**src/rtl/fifo_ctrl_pkg.sv**
```systemverilog
// Shared defaults and pointer type for the FIFO controller slice.
package fifo_ctrl_pkg;
    localparam int unsigned DEF_ADDR_SIZE = 4;
    localparam int unsigned DEF_DATA_SIZE = 8;
    localparam int unsigned DEF_DEPTH     = 16;

    typedef logic [DEF_ADDR_SIZE:0] ptr_t;
endpackage

```
**src/rtl/fifo_ptr.sv**
```systemverilog
// Wrapping pointer counter with increment enable and asynchronous reset.
module fifo_ptr
    import fifo_ctrl_pkg::*;
#(
    parameter int unsigned W = DEF_ADDR_SIZE + 1
) (
    input  logic         clk,
    input  logic         rst,
    input  logic         inc,
    output logic [W-1:0] ptr
);
    always_ff @(posedge clk or posedge rst) begin
        if (rst)
            ptr <= '0;
        else if (inc)
            ptr <= ptr + 1'b1;
    end
endmodule

```
**src/rtl/fifo_ctrl.sv**
```systemverilog
// FIFO controller driving an external dual-port RAM with 1-cycle registered read.
// Optional sticky overflow/underflow flags: define FIFO_ERR_FLAGS_EN.
module fifo_ctrl
    import fifo_ctrl_pkg::*;
#(
    parameter int unsigned ADDR_SIZE = DEF_ADDR_SIZE,
    parameter int unsigned DATA_SIZE = DEF_DATA_SIZE,
    parameter int unsigned DEPTH     = DEF_DEPTH
) (
    input  logic                 clk,
    input  logic                 rst,
    input  logic                 push,
    input  logic [DATA_SIZE-1:0] push_data,
    input  logic                 pop,
    output logic [DATA_SIZE-1:0] pop_data,
    output logic                 pop_valid,
    output logic                 full,
    output logic                 empty,
    output logic [ADDR_SIZE:0]   count,
    output logic                 overflow,
    output logic                 underflow,
    output logic                 ram_cs,
    output logic                 ram_we,
    output logic                 ram_re,
    output logic                 ram_oe,
    output logic [ADDR_SIZE-1:0] ram_wr_address,
    output logic [ADDR_SIZE-1:0] ram_rd_address,
    output logic [DATA_SIZE-1:0] ram_data_in,
    input  logic [DATA_SIZE-1:0] ram_data_out
);
    localparam logic [ADDR_SIZE:0] FULL_COUNT = DEPTH[ADDR_SIZE:0];

    logic [ADDR_SIZE:0] wr_ptr;
    logic [ADDR_SIZE:0] rd_ptr;
    logic               push_acc;
    logic               pop_acc;

    fifo_ptr #(.W(ADDR_SIZE + 1)) u_wr_ptr (
        .clk (clk),
        .rst (rst),
        .inc (push_acc),
        .ptr (wr_ptr)
    );

    fifo_ptr #(.W(ADDR_SIZE + 1)) u_rd_ptr (
        .clk (clk),
        .rst (rst),
        .inc (pop_acc),
        .ptr (rd_ptr)
    );

    // Count equals DEPTH exactly when the pointers differ only in their MSB.
    always_comb begin
        count    = wr_ptr - rd_ptr;
        empty    = (wr_ptr == rd_ptr);
        full     = (count == FULL_COUNT);
        push_acc = push & ~full;
        pop_acc  = pop & ~empty;
    end

    always_ff @(posedge clk or posedge rst) begin
        if (rst)
            pop_valid <= 1'b0;
        else
            pop_valid <= pop_acc;
    end

    always_comb begin
        ram_we         = push_acc;
        ram_re         = pop_acc | pop_valid;
        ram_oe         = pop_valid;
        ram_cs         = ram_we | ram_re;
        ram_wr_address = wr_ptr[ADDR_SIZE-1:0];
        ram_rd_address = rd_ptr[ADDR_SIZE-1:0];
        ram_data_in    = push_data;
        pop_data       = pop_valid ? ram_data_out : '0;
    end

`ifdef FIFO_ERR_FLAGS_EN
    always_ff @(posedge clk or posedge rst) begin
        if (rst) begin
            overflow  <= 1'b0;
            underflow <= 1'b0;
        end else begin
            if (push & full)
                overflow <= 1'b1;
            if (pop & empty)
                underflow <= 1'b1;
        end
    end
`else
    assign overflow  = 1'b0;
    assign underflow = 1'b0;
`endif
endmodule

```
**config.mk**
```make
export PLATFORM = asap7
export DESIGN_NAME = fifo_ctrl
export DESIGN_NICKNAME = d
export VERILOG_FILES = /design/src/rtl/fifo_ctrl_pkg.sv /design/src/rtl/fifo_ptr.sv /design/src/rtl/fifo_ctrl.sv
export SDC_FILE = /design/constraint.sdc
export NUM_CORES = 1
export LEC_CHECK = 0
export ABC_AREA = 0
export BUFFER_PORTS_ARGS = -buffer_cell BUFx4_ASAP7_75t_R
export CORE_MARGIN = 1
export CORE_UTILIZATION = 49
export CORNER = WC
export DETAILED_ROUTE_END_ITERATION = 10
export GPL_ROUTABILITY_DRIVEN = 0
export GPL_TIMING_DRIVEN = 0
export PLACE_DENSITY_LB_ADDON = 0.1
export SYNTH_ARGS = -nofsm -noshare
export SYNTH_HDL_FRONTEND = slang
export SYNTH_SLANG_ARGS = --single-unit
```
**constraint.sdc**
```tcl
# times in ps, capacitances in fF
create_clock -name clk -period 1290 [get_ports clk]
set_clock_uncertainty 10 [all_clocks]
set_input_delay 193.5 -clock clk [delete_from_list [all_inputs] [get_ports clk]]
set_output_delay 193.5 -clock clk [all_outputs]
set_load 2 [all_outputs]
```
; Yosys cells after proc, flatten, opt, wreduce, memory -nomap -nowiden
; Cells that the tools add are included.
[op_classes]
muxes = 1
n_bitwise = 6
addsub = 3
eq_ne = 2
[op_table]
columns = cell, n
row1 = $add 5x1->5 const B, 2
row2 = $mux 8, 1
row3 = $eq 5x5->1, 1
row4 = $eq 5x5->1 const B, 1
row5 = $sub 5x5->5, 1
row6 = $and 1x1->1, 2
row7 = $not 1->1, 2
row8 = $or 1x1->1, 2
[word_totals]
register_bits = 11
output_inout_bits = 38
elab_cells = 15
in_bits = 20

; Longest topological paths before layout
; Gate-level depths: netlist of the first run.
[depth]
word_depth = 5
depth_mapped = 11
ltp_nobuf = 9

; By module
; A second synthesis of the first run with hierarchy kept.
[unflattened]
cells_unflattened = 97
hier_area_um2 = 12.976
[modules_own_cells]
columns = module, instances, seq_area_each_um2, cells_each, area_per_inst_um2
row1 = fifo_ptr, 2, 1.895, 21, 3.718
row2 = fifo_ctrl, 1, 0.379, 55, 5.540

; Least setup slack after synthesis of the first run
; OpenSTA, ideal clock, no wires.
[synth_path]
path_type = register to output
start = register u_wr_ptr.ptr[1]
end = output port ram_cs
n_path_buf = 1
required_time_ps = 1086.5
path_stages_with_launch = 10
setup_slack_ps = 641.9
arrival_time_ps = 444.6
cell_sequence = DFFASRHQNx1 -> INVx1 -> FAx1 -> INVx1 -> MAJx2 -> AO21x1 -> AND3x1 -> BUFx6f -> NOR2x2 -> OR2x2
[synth_between]
elab_chain_len = 5
word_cells_on_any_way = 9
classes_between = add/sub (1) / eq/ne (2) / bitwise (6)
[synth_lines]
columns = element, line
row1 = from (decl), fifo_ptr.sv:10  ; output logic [W-1:0] ptr
row2 = from (signal assigned), fifo_ptr.sv:16  ; ptr <= ptr + 1'b1;
row3 = $sub 5x5->5, fifo_ctrl.sv:54  ; count = wr_ptr - rd_ptr;
row4 = $eq 5x5->1, fifo_ctrl.sv:56  ; full = (count == FULL_COUNT);
row5 = net full, fifo_ctrl.sv:17  ; output logic full,
row6 = $not 1->1, fifo_ctrl.sv:57  ; push_acc = push & ~full;
row7 = $and 1x1->1, fifo_ctrl.sv:57
row8 = net ram_we, fifo_ctrl.sv:23  ; output logic ram_we,
row9 = $or 1x1->1, fifo_ctrl.sv:72  ; ram_cs = ram_we | ram_re;
row10 = to (decl), fifo_ctrl.sv:22  ; output logic ram_cs,
; The timed path passes the listed nets, and every way through them passes these cells.

; Worst setup path after layout of the first run
[layout_path]
start = register u_wr_ptr.ptr[1]
end = output port ram_cs
[layout_between]
elab_chain_len = 5
word_cells_on_any_way = 9
classes_between = add/sub (1) / eq/ne (2) / bitwise (6)
[layout_lines]
columns = element, line
row1 = $sub 5x5->5 or $eq 5x5->1 (tied branches), "fifo_ctrl.sv:54, fifo_ctrl.sv:55"
row2 = $eq 5x5->1 or $not 1->1 (tied branches), "fifo_ctrl.sv:56, fifo_ctrl.sv:58"
row3 = $not 1->1 or $and 1x1->1 (tied branches), "fifo_ctrl.sv:57, fifo_ctrl.sv:58"
row4 = $and 1x1->1 or $or 1x1->1 (tied branches), "fifo_ctrl.sv:57, fifo_ctrl.sv:70"
row5 = $or 1x1->1 (*), fifo_ctrl.sv:72
; Mark *: on every way between the ends. The rest lies on a longest branch, timed or not.

==> flow_metrics.py, run 1 <==
metrics = {
    "sta": {
        "drv_slew": 0,
        "finalSetupViolations": 0,
        "maxSlewHeadroom_pct": 51.9,
        "grt_setup_unrepaired": "false",
        "timing.final.crit_share_pct": 59.9,
        "worst_pin_slew_ps": 154,
        "fmax_ghz": 1.29,
        "layout_min_cycle_time_ps": 773,
        "hold_viol": 0,
        "finalSetupTns_ps": 0,
    },
    "status": {
        "outcome": "completed",
    },
    "setup_path": {
        "cp-end-kind": "primary output",
        "crit_fanout": 6,
        "crit_start": "u_wr_ptr.ptr[1]",
        "start_kind": "flop",
        "crit_required_ps": 1087,
        "r2r-start": "u_rd_ptr.ptr[0]",
        "cp.arrival_ps": 569,
        "timing.rr.end": "u_wr_ptr.ptr[2]",
        "r2r.worst_path.cells": 11,
        "regToRegSetupSlack_ps": 757,
        "critPathKind": "flop to primary output",
    },
    "final_layout": {
        "layout-drive-gt1-share_pct": 63.1,
        "stdcell_area_um2": 20.1,
        "antennaDiodeCount": 0,
        "nNetsFinal": 190,
        "area_growth_pct": 49.7,
        "n_fill_cell": 156,
    },
    "power": {
        "p_per_area_mw_per_mm2": 4810,
        "irDropWorstVdd_mv": 3.16,
        "leakage_nw": 231,
    },
    "floorplan": {
        "die_h_um": 7.24,
        "die_x_um": 7.24,
        "die_area_um2": 52.4,
        "ios": 58,
        "rows": 19,
        "start_util_pct": 50.5,
        "coreArea_um2": 26.6,
    },
    "clocking": {
        "htree_num_levels": 1,
        "clk_path_buf_depth": 2,
        "insertion_delay_ps": 59,
        "holdBufCountCts": 0,
        "cts_made_buffers": 3,
        "cts_root_buffer": "BUFx2",
        "cts.sinks": 11,
        "clk_pin_slew_ps": 34,
        "cts_tree": "built",
        "post-cts-setup-buffers": 0,
        "cts_resized": 0,
    },
    "placed_design": {
        "dpl.hpwl_um": 251,
        "dpl_cell_area_um2": 19.8,
        "io_buffers": 47,
    },
    "synthesis": {
        "synth_top_area_share_pct": 31.0,
        "ys_types": 29,
        "ys_seq_area_share_pct": 31.0,
        "syn_inst": 106,
        "yosys-top-cells-area": "DFFASRHQNx1 31%, BUFx2 10%, XNOR2x1 9.1%, AND2x2 7.8%, XNOR2x2 6.0%",
        "synthesis.area_um2": 13.4,
        "yosysWarningCount": 1,
        "synth-seq-cells": 11,
        "postSynthAreaPerCell_um2": 0.127,
        "synth_area_leader_cell": "DFFASRHQNx1",
    },
    "drt": {
        "viasPerCell": 4.99,
        "vias": 1027,
        "detail-route-antenna-nets": 0,
        "routed-wl-m4_um": 29,
        "initialDrtViolationCount": 11,
        "first_pass_iters": 2,
        "dr_wl_m3_um": 143,
        "routedWlPerCell_um": 1.34,
        "drc_errors": 0,
        "drt-m2-wl_um": 75,
        "wirelength_um": 277,
    },
    "global_route": {
        "overflow": 0,
        "grt_max_degree": 12,
        "grt_usage_pct": 6.92,
        "grt_pass1_vias": 1091,
        "grt_pass1_wl_um": 458,
    },
    "hold_path": {
        "min-delay-start": "u_wr_ptr.ptr[4]",
        "whs_endpoint": "u_wr_ptr.ptr[4]",
        "whs_path_depth": 1,
        "min_path_type": "flop to flop",
    },
    "job": {
        "cap_viol_max_count": 0,
    },
}
[cells in the mapped netlist, drive strengths merged]
library cell	instances
AND2	12
AND3	1
AND4	1
AO21	3
BUF	24
DFFASRHQN	11
FA	1
INV	16
MAJ	3
NAND2	4
NOR2	1
OA21	1
OAI21	3
OR2	1
OR3	3
OR4	3
OR5	1
TIEHI	1
TIELO	1
XNOR2	12
XOR2	3
[layer usage]
layer | track usage (%) | part of all wire, % | vias up
M5 | 4.49 | 10 | 0
M7 | 0 | 0 | -
M1 | - | - | 399
M3 | 14.8 | 52 | 78
M2 | 11.5 | 27 | 511
M6 | 0 | 0 | 0
M4 | 3.25 | 10 | 39
[how the worst max path moves through the flow]
stage	slack, ps	cells after the start	end
after floorplan	642	9	ram_cs
after global placement	594	10	ram_cs
after detailed placement	586	10	ram_cs
after CTS	515	10	ram_cs
after global routing	495	12	ram_cs
final	517	10	ram_cs
[final cells by class]
cell class	instances	area, um2	share of cell area, %
plain buffers	24	1.97	9.78
multi-input cells	53	6.40	31.8
tie cells	13	0.569	2.83
clock buffers	4	0.292	1.45
repair buffers	47	4.80	23.8
well taps	38	1.11	5.51
inverters	16	0.816	4.06
flip-flops and latches	11	4.17	20.7
[logic make-up after synthesis]
logic type | share of synthesized area [%]
DFF | 31.0
and+or+nand+nor | 19.1
other | 0.651
buffers and inverters | 20.7
AOI/OAI and AO/OA | 5.31
adders and majority gates | 4.45
xor gates and xnor gates | 18.8
[worst max-delay path: stages (launching register included)]
cell and delay (ps):
DFFASRHQNx1 118, INVx1 60, FAx1 53, INVx1 28, MAJx2 45, AO21x1 33
AND3x1 42, BUFx6f 32, NOR2x2 19, OR2x2 37, BUFx4 41
[where the power goes]
part / internal [mW] / switching (mW) / total (mW)
clock: 0.00244 / 0.00270 / 0.00514
sequential: 0.0141 / 0.00421 / 0.0184
combinational: 0.0427 / 0.0303 / 0.0733
total: 0.0593 / 0.0372 / 0.0968
[cell usage in the layout (no fill, tap or decap), types with 5 or more instances in the layout]
master       count
BUFx4           47
BUFx2           23
AND2x2          12
INVx1           11
DFFASRHQNx1     11
TIEHIx1         11
XNOR2x1          7
XNOR2x2          5
[registers in the layout (all words and copies together), names as in the netlist]
| name | cells |
|---|---|
| u_rd_ptr.ptr | 5 |
| u_wr_ptr.ptr | 5 |
| pop_valid | 1 |
[metrics by stage]
stage               power [mW]  instances  hold WS, ps  utilization (%)  setup WS (ps)
floorplan               0.0693        117         85.7                -            642
global placement        0.0917        202         89.5             74.6            594
detailed placement      0.0925        202         90.2             74.6            586
CTS                     0.0977        206         90.1             75.7            515
global route             0.101        206         91.0             75.7            495
finish                  0.0968        206         89.5             75.7            517
Note: power is estimated with default switching activity, not from simulation.
==> run 2: changes to the inputs <==
CORE_UTILIZATION = 46   (was 49)
clock period = 730 ps   (was 1290 ps; I/O delays follow)
==> flow_metrics.py, run 2 (synthesis gave the netlist of run 1 again) <==
metrics = {
    "status": {
        "outcome": "completed",
    },
    "final_layout": {
        "mostFrequentLayoutCell": "BUFx4",
        "antennaDiodeCount": 0,
        "n_fill_cell": 167,
        "ff_latch_area_um2": 4.17,
        "final_cells": 206,
        "multi_input_area_um2": 6.40,
        "top_regs": "u_rd_ptr.ptr (5), u_wr_ptr.ptr (5), pop_valid (1)",
        "area_growth_pct": 49.7,
        "nNetsFinal": 190,
        "layout_common_cells": "47 x BUFx4, 23 x BUFx2, 12 x AND2x2",
        "layout-drive-gt1-share_pct": 63.1,
        "stdcell_area_um2": 20.1,
    },
    "placed_design": {
        "dp.cells": 202,
        "dpl.hpwl_um": 252,
        "dpl_cell_area_um2": 19.8,
        "io_buffers": 47,
    },
    "floorplan": {
        "rows": 19,
        "coreArea_um2": 27.4,
        "ios": 58,
        "die_area_um2": 54.8,
        "die_x_um": 7.41,
        "die_h_um": 7.41,
        "start_util_pct": 49.0,
    },
    "global_route": {
        "grt_pass1_wl_um": 471,
        "grt_max_degree": 12,
        "overflow": 0,
        "grt_usage_pct": 7.05,
        "grt_pass1_vias": 1080,
    },
    "clocking": {
        "cts_resized": 0,
        "cts_root_buffer": "BUFx2",
        "holdBufCountCts": 0,
        "cts.sinks": 11,
        "cts_made_buffers": 3,
        "htree_num_levels": 1,
        "cts_tree": "built",
        "clk_path_buf_depth": 2,
        "post-cts-setup-buffers": 0,
        "insertion_delay_ps": 59,
        "clk_pin_slew_ps": 33,
    },
    "drt": {
        "vias": 1019,
        "routedWlPerCell_um": 1.39,
        "viasPerCell": 4.95,
        "initialDrtViolationCount": 2,
        "detail-route-antenna-nets": 0,
        "first_pass_iters": 2,
        "wirelength_um": 286,
        "drc_errors": 0,
    },
    "power": {
        "p_int_mw": 0.105,
        "leakage_nw": 231,
        "irDropWorstVdd_mv": 5.59,
        "p_switching_mw": 0.0662,
        "pwr-share-comb_pct": 75.7,
        "netSwitchingFraction_pct": 38.6,
        "clock_power_share_pct": 5.3,
        "p_per_area_mw_per_mm2": 8510,
        "power_mw": 0.171,
        "seqPwrFrac_pct": 19.0,
    },
    "sta": {
        "worst_pin_slew_ps": 154,
        "grt_setup_unrepaired": "false",
        "drv_slew": 0,
        "finalSetupViolations": 0,
        "maxSlewHeadroom_pct": 51.8,
        "fmax_ghz": 1.45,
        "hold_viol": 0,
        "finalSetupTns_ps": 0,
        "layout_min_cycle_time_ps": 688,
        "timing.final.crit_share_pct": 94.2,
    },
    "setup_path": {
        "crit_required_ps": 611,
        "critPathKind": "flop to primary output",
        "cp-end-kind": "primary output",
        "regToRegSetupSlack_ps": 199,
        "start_kind": "flop",
        "cp.arrival_ps": 568,
        "crit_fanout": 6,
    },
    "hold_path": {
        "min_path_type": "input pin to async pin",
    },
    "job": {
        "cap_viol_max_count": 0,
    },
}
## run 2: cell counts in the layout (fill, tap and decap cells not counted)
No cell type changed its count.
## run 2: metal layers
layer / wire length, um / vias up / GRT usage, %
M7: 0 / - / 0
M1: - / 397 / -
M4: 25 / 40 / 2.87
M6: 0 / 0 / 0
M2: 84 / 510 / 12.5
M3: 137 / 72 / 13.5
M5: 39 / 0 / 6.12
## run 2: metrics by stage
stage / util (%) / hold WS (ps) / setup WS, ps
6_report: 73.4 / 84.7 / 42.3
5_1_grt: 73.4 / 86.9 / 17.2
4_1_cts: 73.4 / 84.6 / 37.5
3_5_place_dp: 72.3 / 91.3 / 111
3_3_place_gp: 72.3 / 89.7 / 117
2_1_floorplan: - / 85.7 / 166
## run 2: area by class of cell
type | instances | area share [%]
Tie cell | 13 | 2.83
Timing Repair Buffer | 47 | 23.8
Clock buffer | 4 | 1.45
Buffer | 24 | 9.78
Multi-Input combinational cell | 53 | 31.8
Inverter | 16 | 4.06
Tap cell | 38 | 5.51
Sequential cell | 11 | 20.7
## run 2: power by group through the flow
stage	Combinational, mW	Clock (mW)	Sequential, mW
floorplan	0.0904	0	0.0320
global placement	0.129	0	0.0328
detailed placement	0.131	0	0.0330
CTS	0.131	0.00934	0.0326
global route	0.135	0.00973	0.0331
finish	0.130	0.00900	0.0325
## run 2: final timing paths
kind                                      start               to  depth (start not counted)
worst min-delay path                        rst        pop_valid                          2
worst max-delay path            u_wr_ptr.ptr[1]           ram_cs                         10
max in group asynchronous                   rst  u_rd_ptr.ptr[3]                          2
min in group clk                u_wr_ptr.ptr[4]  u_wr_ptr.ptr[4]                          1
worst max register to register  u_rd_ptr.ptr[0]  u_wr_ptr.ptr[2]                         11
worst min register to register  u_wr_ptr.ptr[4]  u_wr_ptr.ptr[4]                          1
## run 2: worst max-delay path: stages, from the launching register on
cell	delay, ps
DFFASRHQNx1	117
INVx1	60
FAx1	50
INVx1	28
MAJx2	46
AO21x1	34
AND3x1	42
BUFx6f	32
NOR2x2	19
OR2x2	37
BUFx4	41
